<file path="config.mk">
export PLATFORM = asap7
export DESIGN_NAME = cache_mem_arbiter_flat
export DESIGN_NICKNAME = d
export VERILOG_FILES = /design/src/rtl/cache_mem_arbiter_pkg.sv /design/src/rtl/cache_mem_arbiter_if.sv /design/src/rtl/cache_mem_arbiter_rr_pick2.sv /design/src/rtl/cache_mem_arbiter.sv /design/src/flat_wrapper.sv
export SDC_FILE = /design/constraint.sdc
export NUM_CORES = 1
export LEC_CHECK = 0
export ABC_AREA = 0
export BUFFER_PORTS_ARGS = -buffer_cell BUFx2_ASAP7_75t_R
export CORE_AREA = 1 1 47 47.2
export CORNER = BC
export CTS_CLUSTER_DIAMETER = 50
export DETAILED_ROUTE_END_ITERATION = 8
export DIE_AREA = 0 0 48 48.2
export SYNTH_ARGS = -nofsm -noshare
export SYNTH_HDL_FRONTEND = slang
export SYNTH_SLANG_ARGS = --single-unit
</file>
<file path="constraint.sdc">
# times in ps, capacitances in fF
create_clock -name clk -period 190 [get_ports clk]
set_input_delay 47.5 -clock clk [delete_from_list [all_inputs] [get_ports clk]]
set_output_delay 47.5 -clock clk [all_outputs]
set_load 1 [all_outputs]
</file>
<file path="src/rtl/cache_mem_arbiter_pkg.sv">
// rtl/cache_mem_arbiter_pkg.sv - shared types for the cache-to-memory arbiter
package rv32i_types;

    localparam int CACHELINE_W = 256;

    typedef enum logic [1:0] {
        ARB_IDLE    = 2'd0,
        ARB_SERVE_I = 2'd1,
        ARB_SERVE_D = 2'd2
    } arb_state_t;

    typedef struct packed {
        logic [31:0]            addr;
        logic                   write;
        logic [CACHELINE_W-1:0] wdata;
    } arb_req_t;

    function automatic logic [31:0] line_align(input logic [31:0] a);
        return a & 32'hFFFF_FFE0;
    endfunction

endpackage

</file>
<file path="src/rtl/cache_mem_arbiter_if.sv">
// rtl/cache_mem_arbiter_if.sv - cache-side and memory-side signals of the arbiter
interface cache_mem_arbiter_if;
    import rv32i_types::*;

    logic [31:0]            i_addr;
    logic                   i_read;
    logic [CACHELINE_W-1:0] i_rdata;
    logic                   i_resp;

    logic [31:0]            d_addr;
    logic                   d_read;
    logic                   d_write;
    logic [CACHELINE_W-1:0] d_wdata;
    logic [CACHELINE_W-1:0] d_rdata;
    logic                   d_resp;

    logic [31:0]            mem_addr;
    logic                   mem_read;
    logic                   mem_write;
    logic [CACHELINE_W-1:0] mem_wdata;
    logic [CACHELINE_W-1:0] mem_rdata;
    logic                   mem_resp;

    modport slave (
        input  i_addr, i_read, d_addr, d_read, d_write, d_wdata, mem_rdata, mem_resp,
        output i_rdata, i_resp, d_rdata, d_resp, mem_addr, mem_read, mem_write, mem_wdata
    );

    modport master (
        output i_addr, i_read, d_addr, d_read, d_write, d_wdata, mem_rdata, mem_resp,
        input  i_rdata, i_resp, d_rdata, d_resp, mem_addr, mem_read, mem_write, mem_wdata
    );

endinterface

</file>
<file path="src/rtl/cache_mem_arbiter_rr_pick2.sv">
// rtl/cache_mem_arbiter_rr_pick2.sv - combinational two-way round-robin picker
module rr_pick2 (
    input  logic [1:0] req,
    input  logic       last,
    output logic [1:0] gnt,
    output logic       valid
);

    // On a tie the side that was not granted last wins; last=1 means req[1] won last.
    always_comb begin
        gnt = 2'b00;
        case (req)
            2'b01:   gnt = 2'b01;
            2'b10:   gnt = 2'b10;
            2'b11:   gnt = last ? 2'b01 : 2'b10;
            default: gnt = 2'b00;
        endcase
    end

    assign valid = |req;

endmodule

</file>
<file path="src/rtl/cache_mem_arbiter.sv">
// rtl/cache_mem_arbiter.sv - shares one cacheline memory port between icache and dcache
module cache_mem_arbiter
    import rv32i_types::*;
(
    input  logic                clk,
    input  logic                rst,
    cache_mem_arbiter_if.slave  bus
);

    arb_state_t r_state;
    logic       r_last_grant;   // 1 = dcache granted last
    arb_req_t   r_req;

    logic [1:0] w_req;
    logic [1:0] w_gnt;
    logic       w_valid;
    logic       w_busy;

    assign w_req = {bus.d_read | bus.d_write, bus.i_read};

    rr_pick2 u_pick (
        .req   (w_req),
        .last  (r_last_grant),
        .gnt   (w_gnt),
        .valid (w_valid)
    );

    always_ff @(posedge clk) begin
        if (rst) begin
            r_state      <= ARB_IDLE;
            r_last_grant <= 1'b1;
            r_req        <= '0;
        end else begin
            case (r_state)
                ARB_IDLE: begin
                    if (w_valid) begin
                        if (w_gnt[0]) begin
                            r_state      <= ARB_SERVE_I;
                            r_last_grant <= 1'b0;
                            r_req.addr   <= line_align(bus.i_addr);
                            r_req.write  <= 1'b0;
                            r_req.wdata  <= '0;
                        end else begin
                            // read+write together is illegal upstream; the write wins
                            r_state      <= ARB_SERVE_D;
                            r_last_grant <= 1'b1;
                            r_req.addr   <= line_align(bus.d_addr);
                            r_req.write  <= bus.d_write;
                            r_req.wdata  <= bus.d_write ? bus.d_wdata : '0;
                        end
                    end
                end
                ARB_SERVE_I, ARB_SERVE_D: begin
                    if (bus.mem_resp) r_state <= ARB_IDLE;
                end
                default: r_state <= ARB_IDLE;
            endcase
        end
    end

    assign w_busy        = (r_state != ARB_IDLE);
    assign bus.mem_addr  = r_req.addr;
    assign bus.mem_wdata = r_req.wdata;
    assign bus.mem_read  = w_busy & ~r_req.write;
    assign bus.mem_write = w_busy & r_req.write;

    assign bus.i_resp  = (r_state == ARB_SERVE_I) & bus.mem_resp;
    assign bus.d_resp  = (r_state == ARB_SERVE_D) & bus.mem_resp;
    assign bus.i_rdata = bus.mem_rdata;
    assign bus.d_rdata = bus.mem_rdata;

endmodule

</file>
<file path="src/flat_wrapper.sv">
// flat-port wrapper written by rule: the top's interface ports become plain ports
module cache_mem_arbiter_flat import rv32i_types::*;
  (clk, rst, bus_i_addr, bus_i_read, bus_d_addr, bus_d_read, bus_d_write, bus_d_wdata, bus_mem_rdata, bus_mem_resp, bus_i_rdata, bus_i_resp, bus_d_rdata, bus_d_resp, bus_mem_addr, bus_mem_read, bus_mem_write, bus_mem_wdata);
  cache_mem_arbiter_if bus_i ();
  input  logic clk;
  input  logic rst;
  input wire logic [$bits(bus_i.i_addr)-1:0] bus_i_addr;
  input wire logic [$bits(bus_i.i_read)-1:0] bus_i_read;
  input wire logic [$bits(bus_i.d_addr)-1:0] bus_d_addr;
  input wire logic [$bits(bus_i.d_read)-1:0] bus_d_read;
  input wire logic [$bits(bus_i.d_write)-1:0] bus_d_write;
  input wire logic [$bits(bus_i.d_wdata)-1:0] bus_d_wdata;
  input wire logic [$bits(bus_i.mem_rdata)-1:0] bus_mem_rdata;
  input wire logic [$bits(bus_i.mem_resp)-1:0] bus_mem_resp;
  output wire logic [$bits(bus_i.i_rdata)-1:0] bus_i_rdata;
  output wire logic [$bits(bus_i.i_resp)-1:0] bus_i_resp;
  output wire logic [$bits(bus_i.d_rdata)-1:0] bus_d_rdata;
  output wire logic [$bits(bus_i.d_resp)-1:0] bus_d_resp;
  output wire logic [$bits(bus_i.mem_addr)-1:0] bus_mem_addr;
  output wire logic [$bits(bus_i.mem_read)-1:0] bus_mem_read;
  output wire logic [$bits(bus_i.mem_write)-1:0] bus_mem_write;
  output wire logic [$bits(bus_i.mem_wdata)-1:0] bus_mem_wdata;
  assign bus_i.i_addr = bus_i_addr;
  assign bus_i.i_read = bus_i_read;
  assign bus_i.d_addr = bus_d_addr;
  assign bus_i.d_read = bus_d_read;
  assign bus_i.d_write = bus_d_write;
  assign bus_i.d_wdata = bus_d_wdata;
  assign bus_i.mem_rdata = bus_mem_rdata;
  assign bus_i.mem_resp = bus_mem_resp;
  assign bus_i_rdata = bus_i.i_rdata;
  assign bus_i_resp = bus_i.i_resp;
  assign bus_d_rdata = bus_i.d_rdata;
  assign bus_d_resp = bus_i.d_resp;
  assign bus_mem_addr = bus_i.mem_addr;
  assign bus_mem_read = bus_i.mem_read;
  assign bus_mem_write = bus_i.mem_write;
  assign bus_mem_wdata = bus_i.mem_wdata;
  cache_mem_arbiter u_core (.clk(clk), .rst(rst), .bus(bus_i));
endmodule
</file>
==> results of run 1 <==
==> worst min-delay path, cell delays in order <==
cell	delay, ps
BUFx2	10
INVx1	5
OA222x2	17
NOR2x1	6
==> logic make-up after synthesis <==
family,Yosys count
AOI/OAI and AO/OA,292
buffers and inverters,1269
DFF,287
other,1
and+or+nand+nor,294
==> repair_timing <==
item | 4_1_cts | 5_1_grt
setup buffers | 25 | 25
endpoints found under the hold margin | 280 | 1
cloned | 20 | 28
pin swaps | 26 | 43
hold buffers | 404 | 1
endpoints found under the setup margin | 365 | 289
resized for setup | 403 | 127
==> placed cells by master, fill, tap and decap left out, types with 27 or more instances in the layout <==
| cell | netlist | layout |
|---|---|---|
| BUFx12f | 0 | 46 |
| AND2x2 | 260 | 259 |
| AO32x1 | 256 | 256 |
| INVx2 | 0 | 33 |
| BUFx6f | 23 | 82 |
| OA222x2 | 27 | 27 |
| INVx1 | 345 | 311 |
| NOR2x1 | 27 | 27 |
| BUFx2 | 895 | 727 |
| BUFx3 | 3 | 279 |
| DFFHQNx1 | 287 | 287 |
==> registers in the layout, indices dropped and copies added, names as in the netlist <==
register              flops
u_core.r_req              1
u_core.r_last_grant       1
u_core.bus.mem_addr      27
u_core.bus.mem_wdata    256
u_core.r_state            2
==> layout make-up <==
class / instances / area share, %
Sequential cell: 287 / 29.1
Tie cell: 5 / 0.0759
Inverter: 345 / 5.42
Timing Repair Buffer: 1144 / 35.6
Multi-Input combinational cell: 586 / 21.4
Clock buffer: 24 / 3.30
Tap cell: 426 / 4.31
Clock inverter: 11 / 0.825
==> where the power goes <==
part           internal, uW  switching (uW)  leakage [uW]
registers              2510            56.9        0.0470
clock network          1570            1040        0.0111
logic                  1330             970         0.130
==> worst max-delay path by stage <==
stage / startpoint / end / depth (start not counted)
finish: u_core.r_state[1] / bus_d_resp / 4
detailed placement: bus_d_write / u_core.bus.mem_wdata[215] / 7
CTS: u_core.r_state[0] / bus_i_resp / 4
global route: u_core.r_state[0] / bus_i_resp / 4
floorplan: bus_d_write / u_core.bus.mem_wdata[0] / 7
global placement: bus_d_write / u_core.bus.mem_wdata[215] / 7
==> metrics by stage <==
| step | utilization, % | power, uW | TNS [ps] | hold WS (ps) |
|---|---|---|---|---|
| after detailed placement | 10.6 | 4090 | -7766 | 48.9 |
| after CTS | 13.3 | 7310 | -3705 | 0.0261 |
| after global placement | 10.6 | 4090 | -7541 | 49.1 |
| final | 13.7 | 7470 | -1988 | 2.13 |
| after floorplan | - | 3970 | 0 | 47.4 |
| after global routing | 13.7 | 7720 | -4425 | 0.0210 |
==> layer usage <==
layer | up-vias | part of all wire (%) | GRT usage, %
M1 | 6552 | - | -
M2 | 9179 | 26 | 9.45
M3 | 1739 | 35 | 9.56
M4 | 931 | 24 | 7.96
M5 | 335 | 13 | 4.82
M6 | 32 | 2.0 | 1.29
M7 | - | 0.14 | 0.0643
==> results.json, run 1 <==
{
  "synth_comb_area_leader": "buffers and inverters",
  "r2r_end": "u_core.bus.mem_wdata[230]",
  "ys_warn_count": 1,
  "synthAdderAreaFrac_pct": 0,
  "ant_nets": 0,
  "synthFlopType": "DFFHQNx1",
  "crit_path_cell_trace": "BUFx3 > INVx1 > AND3x1 > BUFx2",
  "ctsLongestPathBuffers": 3,
  "worstMarginPinSlew_ps": 146,
  "clk_latency_ps": 67,
  "p_per_area_mw_per_mm2": 26000,
  "nets": 2971,
  "m4WireLength_um": 3160,
  "synth_xor_area_share_pct": 0,
  "ir_worst_vdd_mv": 9.22,
  "grt_pass1_vias": 17100,
  "grt_overflow": 0,
  "drc": 0,
  "ys_top_cells_by_count": "895 x BUFx2, 345 x INVx1, 287 x DFFHQNx1",
  "synth_compound_area_share_pct": 15.5,
  "port_buffers": 602,
  "final_max_slew_viol_count": 0,
  "die_y_um": 48.2,
  "outcome": "finished, violations left",
  "crit_arrival_ps": 170,
  "areaGrowthSynthToFinish_pct": 25.5,
  "grt_usage_pct": 6.39,
  "timing.rr.start": "u_core.r_state[1]",
  "syn_avg_cell_area_sq_um": 0.107,
  "setup_violations": 230,
  "violations": "setup timing",
  "place_area_sq_um": 224,
  "cts_tree": "built",
  "synth.largest_area_cell": "DFFHQNx1",
  "min_path_cells": 4,
  "routed_via_density": 6.64,
  "synthSimpleGateAreaFrac_pct": 11.2,
  "seqCellArea_sq_um": 83.7,
  "vias": 18800,
  "min-delay-path-class": "input port to flip-flop",
  "synthCells": 2143,
  "stdcell_area_sq_um": 288,
  "die_area_sq_mm": 0.00231,
  "setup_ws_ps": -27.4,
  "cts_buffers": 20,
  "wl_m2_um": 3460,
  "wirelength_um": 13200,
  "wl_per_cell_um": 4.66,
  "grt_max_degree": 63,
  "critPathLaunchType": "flip-flop",
  "critPathBufInv": 3,
  "hpwl_um": 10700,
  "worst_path_largest_cell_delay_ps": 38,
  "ff2ff_path_depth": 10,
  "fin_crit_ps": 217,
  "n_antenna_cell": 0,
  "slew-limit-headroom_pct": 54.3,
  "crit_fanout": 4,
  "row_count": 170,
  "yosysSeqAreaShare_pct": 36.5,
  "fin_skew_ps": 7.63,
  "gp_congestion": 0.588,
  "yosys.area.top_type_share_pct": 36.5,
  "drive_gt1_share_pct": 62.7,
  "critical_path_required_ps": 143,
  "grt_first_pass_wirelength_um": 16000,
  "drtIter0Drc": 423,
  "hold_viol": 0,
  "period_share_pct": 114,
  "fillCellCount": 7862,
  "htree_levels": 1,
  "cts_root_buf": "BUFx16f",
  "ioPinCount": 1386,
  "cp-end-kind": "output pin",
  "cap_violations": 0,
  "fmax_mhz": 4600,
  "syn-cell-area_sq_um": 229,
  "power_leakage_uw": 0.188,
  "ff2ff_setup_slack_ps": -20,
  "core_area_sq_mm": 0.00211,
  "drt-pass1-iter-count": 5,
  "ys_types": 20,
  "critical_path_class": "flip-flop to output pin",
  "multi_input_area_sq_um": 61.5,
  "clk_pin_slew_ps": 17,
  "die_w_um": 48,
  "synthArstFlopShare_pct": 0,
  "initial_core_util_pct": 10.9,
  "synthTopCellsByArea": "DFFHQNx1 36%, BUFx2 28%, AO32x1 13%",
  "wl_m3_um": 4560,
  "critPathSlowestCell": "DFFHQNx1",
  "stdcell_count": 2828,
  "rsz0062_at_grt": "yes",
  "place_ws_ps": -43.1,
  "dp.cells": 2314,
  "hold_path_end": "u_core.bus.mem_addr[19]",
  "synth_seq_cells": 287,
  "cts_sinks": 287,
  "path_delay_family": "buffers and inverters",
  "synth.most_common_cell": "BUFx2",
  "min_from": "bus_d_addr[19]"
}
Note: power is estimated with default switching activity, not from simulation.
==> run 2: changes to the inputs <==
Settings changed: CELL_PAD_IN_SITES_DETAIL_PLACEMENT from default to 0, CELL_PAD_IN_SITES_GLOBAL_PLACEMENT from default to 1, CORE_AREA 1 1 47 47.2 to 1 1 45.8 46, DIE_AREA 0 0 48 48.2 to 0 0 46.8 47, PLACE_DENSITY_LB_ADDON from default to 0.1, REMOVE_ABC_BUFFERS from default to 1, SYNTH_HIERARCHICAL from default to 1, SYNTH_MINIMUM_KEEP_SIZE from default to 0.
==> results.json, run 2 <==
{
  "wl_per_cell_um": 10.6,
  "wl_m3_um": 5240,
  "fillCellCount": 8105,
  "die_y_um": 47,
  "critical_path_class": "flip-flop to flip-flop",
  "final_cell_mix": "891 x BUFx2, 287 x DFFHQNx1, 231 x INVx1",
  "violations": "setup timing",
  "final_max_slew_viol_count": 0,
  "cts_root_buf": "BUFx16f",
  "ant_nets": 0,
  "cts_buffers": 21,
  "grt_usage_pct": 14.5,
  "core_area_sq_mm": 0.00201,
  "rsz0062_at_grt": "yes",
  "setup_ws_ps": -28.5,
  "die_area_sq_mm": 0.00220,
  "gp_congestion": 0.639,
  "min-delay-path-class": "input port to flip-flop",
  "clkPwrFrac_pct": 41.1,
  "cp-end-kind": "flip-flop",
  "power_leakage_uw": 0.177,
  "critPathLaunchType": "flip-flop",
  "drtIter0Drc": 440,
  "n_antenna_cell": 0,
  "timing.setup.tns_ps": -3700,
  "place_area_sq_um": 200,
  "ctsLongestPathBuffers": 3,
  "switchingPower_uw": 1690,
  "drive_gt1_share_pct": 63.2,
  "hold_viol": 0,
  "ioPinCount": 1386,
  "drc": 0,
  "nets": 2750,
  "hold_ws_ps": 6.21,
  "ys_warn_count": 34,
  "crit_fanout": 9,
  "highest_layer": "M7",
  "worstMarginPinSlew_ps": 80.8,
  "period_share_pct": 115,
  "wl_m2_um": 4360,
  "vias": 18500,
  "swShare_pct": 25.6,
  "cap_violations": 0,
  "ir_worst_vdd_mv": 8.90,
  "fin_crit_ps": 219,
  "clk_pin_slew_ps": 14,
  "cts_sinks": 287,
  "clk_latency_ps": 66,
  "power_frac_comb_pct": 20.8,
  "p_per_area_mw_per_mm2": 24800,
  "largest_reg_flops": 256,
  "wirelength_um": 27600,
  "layout_commonest_cell": "BUFx2",
  "syn-cell-area_sq_um": 204,
  "crit_end": "u_core/bus.mem_wdata[6]",
  "cts_tree": "built",
  "ff2ff_setup_slack_ps": -29,
  "htree_levels": 1,
  "m4WireLength_um": 7440,
  "fmax_mhz": 4580,
  "grt_first_pass_wirelength_um": 31000,
  "stdcell_area_sq_um": 267,
  "grt_max_degree": 54,
  "internal-power_uw": 4910,
  "initial_core_util_pct": 10.2,
  "outcome": "finished, violations left",
  "slew-limit-headroom_pct": 74.7,
  "row_count": 166,
  "critical_path_required_ps": 243,
  "r2r_end": "u_core/bus.mem_wdata[6]",
  "ff2ff_path_depth": 9,
  "syn_avg_cell_area_sq_um": 0.112,
  "setup_violations": 223,
  "port_buffers": 602,
  "die_w_um": 46.8,
  "power_frac_seq_pct": 38.1,
  "routed_via_density": 7.11,
  "grt_pass1_vias": 15700,
  "synthCells": 1833,
  "hpwl_um": 24300,
  "crit_arrival_ps": 272,
  "critical_path.startpoint": "u_core/r_state[0]",
  "areaGrowthSynthToFinish_pct": 30.3,
  "timing.rr.start": "u_core/r_state[0]",
  "fin_skew_ps": 7.86,
  "drt-pass1-iter-count": 4,
  "grt_overflow": 0
}
-- run 2: changes by cell type in the layout (fill, tap and decap cells not counted), moves of 29 or more --
cell,previous run,this run
AO32x1,256,214
INVx1,311,231
BUFx3,279,212
AND2x2,259,30
AO21x1,0,29
AO32x2,0,42
BUFx2,727,891
-- run 2: how the worst min path moves through the flow --
stage	to	cells past startpoint	start
floorplan	u_core/bus.mem_addr[10]	2	u_core/bus.mem_addr[10]
global placement	u_core/bus.mem_addr[6]	2	u_core/bus.mem_addr[6]
detailed placement	u_core/bus.mem_addr[19]	2	u_core/bus.mem_addr[19]
CTS	u_core/bus.mem_wdata[49]	2	bus_d_wdata[49]
global route	u_core/bus.mem_addr[11]	3	bus_d_addr[11]
finish	u_core/bus.mem_wdata[104]	3	bus_d_wdata[104]
-- run 2: final cells by class --
type	instances	area, sq um	share of cell area [%]
timing repair buffer	1203	104	39.1
clock buffer	34	10.9	4.09
sequential	287	83.7	31.4
multi-input combinational	360	41.2	15.5
tap	416	12.1	4.55
inverter	290	13.6	5.10
clock inverter	3	0.496	0.186
tie	5	0.219	0.0821
-- run 2: through the flow --
| step | util (%) | cells | total power, uW | setup WS, ps |
|---|---|---|---|---|
| finish | 13.3 | 2598 | 6600 | -28.5 |
| global route | 13.3 | 2598 | 6830 | -35.9 |
| CTS | 13.0 | 2530 | 6650 | -37.2 |
| detailed placement | 9.98 | 2013 | 3570 | -74.6 |
| global placement | 9.98 | 2013 | 3570 | -73.6 |
| floorplan | - | 942 | 2980 | -502 |
-- run 2: timing repair --
item                                    4_1_cts  5_1_grt
endpoints found under the hold margin       284       63
endpoints found under the setup margin      386      308
resized for setup                           382       55
setup buffers                                24       12
gates cloned                                 33        2
pin swaps                                   170       43
hold buffers                                423       63
-- run 2: metal layers --
metal | vias up | global-route usage [%]
M1 | 5854 | -
M2 | 8580 | 12.0
M3 | 1844 | 11.6
M4 | 1607 | 21.9
M5 | 416 | 21.2
M6 | 171 | 11.1
M7 | - | 6.77
-- run 2: power groups by stage --
stage | Sequential [uW] | Combinational [uW] | Clock [uW]
2_1_floorplan | 2580 | 398 | 0
3_3_place_gp | 2590 | 985 | 0
3_5_place_dp | 2580 | 983 | 0
4_1_cts | 2520 | 1360 | 2770
5_1_grt | 2520 | 1460 | 2850
6_report | 2520 | 1380 | 2710
-- run 2: critical path, cell delays in order (launching register included) --
cell,delay [ps]
DFFHQNx1,40
BUFx3,15
AND3x1,20
AND4x2,30
BUFx6f,15
BUFx12f,12
BUFx12f,12
BUFx3,18
BUFx12f,13
AO32x2,22
==> run 3: changes to the inputs <==
Settings changed: CORE_AREA 1 1 45.8 46 to 1 1 45.7 45.9, DIE_AREA 0 0 46.8 47 to 0 0 46.7 46.9.
Clock period 190 ps to 180 ps, I/O delays scaled along.
==> results.json, run 3 (synthesized netlist as in run 2, its figures left out) <==
{
  "cp-end-kind": "flip-flop",
  "grt_usage_pct": 14.4,
  "hpwl_um": 24300,
  "internal-power_uw": 5420,
  "grt_first_pass_wirelength_um": 30700,
  "switchingPower_uw": 1830,
  "crit_arrival_ps": 282,
  "layout_commonest_cell": "BUFx2",
  "drive_gt1_share_pct": 63.8,
  "initial_core_util_pct": 10.2,
  "gp_congestion": 0.638,
  "worstMarginPinSlew_ps": 291,
  "cts_sinks": 287,
  "critPathSlowestCell": "AO32x2",
  "violations": "setup timing",
  "row_count": 166,
  "setup_violations": 303,
  "port_buffers": 602,
  "ioPinCount": 1386,
  "stdcell_area_sq_um": 270,
  "fin_crit_ps": 222,
  "rsz0062_at_grt": "yes",
  "drt-pass1-iter-count": 5,
  "wl_per_cell_um": 10.4,
  "crit_fanout": 108,
  "swShare_pct": 25.3,
  "ir_worst_vdd_mv": 8.79,
  "wirelength_um": 27500,
  "areaGrowthSynthToFinish_pct": 32.2,
  "final_max_slew_viol_count": 0,
  "vias": 18600,
  "power_frac_comb_pct": 20.6,
  "cts_tree": "built",
  "power_frac_seq_pct": 36.6,
  "slew-limit-headroom_pct": 9.20,
  "critical_path_class": "input port to flip-flop",
  "crit_path_cell_trace": "BUFx2 > INVx3 > BUFx3 > BUFx24 > BUFx16f > AO32x2",
  "cap_violations": 0,
  "n_antenna_cell": 0,
  "clk_latency_ps": 69,
  "clk_pin_slew_ps": 13,
  "min_path_cells": 3,
  "cts_root_buf": "BUFx16f",
  "outcome": "finished, violations left",
  "drc": 0,
  "final_cell_mix": "849 x BUFx2, 287 x DFFHQNx1, 271 x BUFx3",
  "core_area_sq_mm": 0.00200,
  "place_ws_ps": -84.1,
  "clkPwrFrac_pct": 42.7,
  "timing.rr.start": "u_core/r_state[0]",
  "die_area_sq_mm": 0.00219,
  "drtIter0Drc": 289,
  "p_total_uw": 7250,
  "power_leakage_uw": 0.180,
  "ant_nets": 0,
  "die_w_um": 46.7,
  "die_y_um": 46.9,
  "min-delay-path-class": "input port to flip-flop",
  "ff2ff_setup_slack_ps": -35,
  "routed_via_density": 7.06,
  "ctsLongestPathBuffers": 3,
  "htree_levels": 1,
  "grt_overflow": 0,
  "setup_ws_ps": -42.5,
  "min_from": "bus_d_wdata[13]",
  "critPathLaunchType": "input port",
  "grt_max_degree": 110,
  "hold_viol": 0,
  "hold_path_end": "u_core/bus.mem_wdata[13]",
  "ff2ff_path_depth": 9,
  "grt_pass1_vias": 15700,
  "cts_buffers": 22,
  "r2r_end": "u_core/bus.mem_wdata[240]",
  "place_area_sq_um": 200,
  "worst_path_largest_cell_delay_ps": 62,
  "nets": 2783,
  "p_per_area_mw_per_mm2": 26800,
  "period_share_pct": 124,
  "largest_reg_flops": 256,
  "critical_path_required_ps": 240,
  "fmax_mhz": 4490,
  "fin_skew_ps": 7.62
}
-- run 3: changes by cell type in the layout (fill, tap and decap cells not counted), sizes merged --
| cell | delta |
|---|---|
| CKINVDC | +1 |
| INV | +2 |
| BUF | +30 |
-- run 3: per-layer routing --
metal | global-route usage (%) | part of all wire (%) | routed length, um
M7 | 6.13 | 5.1 | 1410
M6 | 10.8 | 8.1 | 2220
M5 | 22.6 | 26 | 7210
M4 | 22.8 | 28 | 7670
M3 | 10.6 | 17 | 4730
M2 | 11.5 | 15 | 4230
-- run 3: per-stage QoR --
stage               TNS, ps  utilization [%]  std cells  hold WS, ps
finish                -5770             13.5       2631         4.59
global route          -9869             13.5       2631       -0.429
CTS                  -11132             12.9       2526        -17.8
detailed placement   -19172             10.0       2017         45.2
global placement     -19806             10.0       2017         45.3
floorplan           -140025                -        942         46.3
-- run 3: worst max-delay path: cells and delay by family --
family          cells  cell delay (ps)
compound gates      1               62
buf+inv             5               81
-- run 3: how the worst max path moves through the flow --
stage          cells after the start              start  slack (ps)                   endpoint
6_report                           6                rst         -42   u_core/bus.mem_wdata[24]
2_1_floorplan                      3                rst        -509    u_core/bus.mem_wdata[0]
3_5_place_dp                       7        bus_d_write         -84   u_core/bus.mem_wdata[19]
5_1_grt                            4  u_core/r_state[1]         -46                 bus_d_resp
3_3_place_gp                       7        bus_d_write         -85  u_core/bus.mem_wdata[192]
4_1_cts                            4  u_core/r_state[0]         -53               bus_mem_read
-- run 3: repair_timing --
action	in CTS	in global routing
setup buffers	23	23
hold buffers	422	91
gates resized for setup	388	137
gates cloned	26	2
hold endpoints to repair	285	71
setup endpoints to repair	527	551
pin swaps	186	34
-- run 3: area by class of cell --
class                           count  area (sq um)
Clock buffer                       32          11.7
Tap cell                          416          12.1
Inverter                          290          13.6
Fill cell                        8108          1730
Clock inverter                      6          1.14
Multi-Input combinational cell    360          41.3
Sequential cell                   287          83.7
Timing Repair Buffer             1235           107
Tie cell                            5         0.219
-- run 3: power groups by stage --
stage	clock network [uW]	registers, uW	logic [uW]
floorplan	0	2720	414
global placement	0	2730	1040
detailed placement	0	2730	1040
CTS	3150	2660	1410
global route	3230	2660	1580
finish	3100	2660	1490
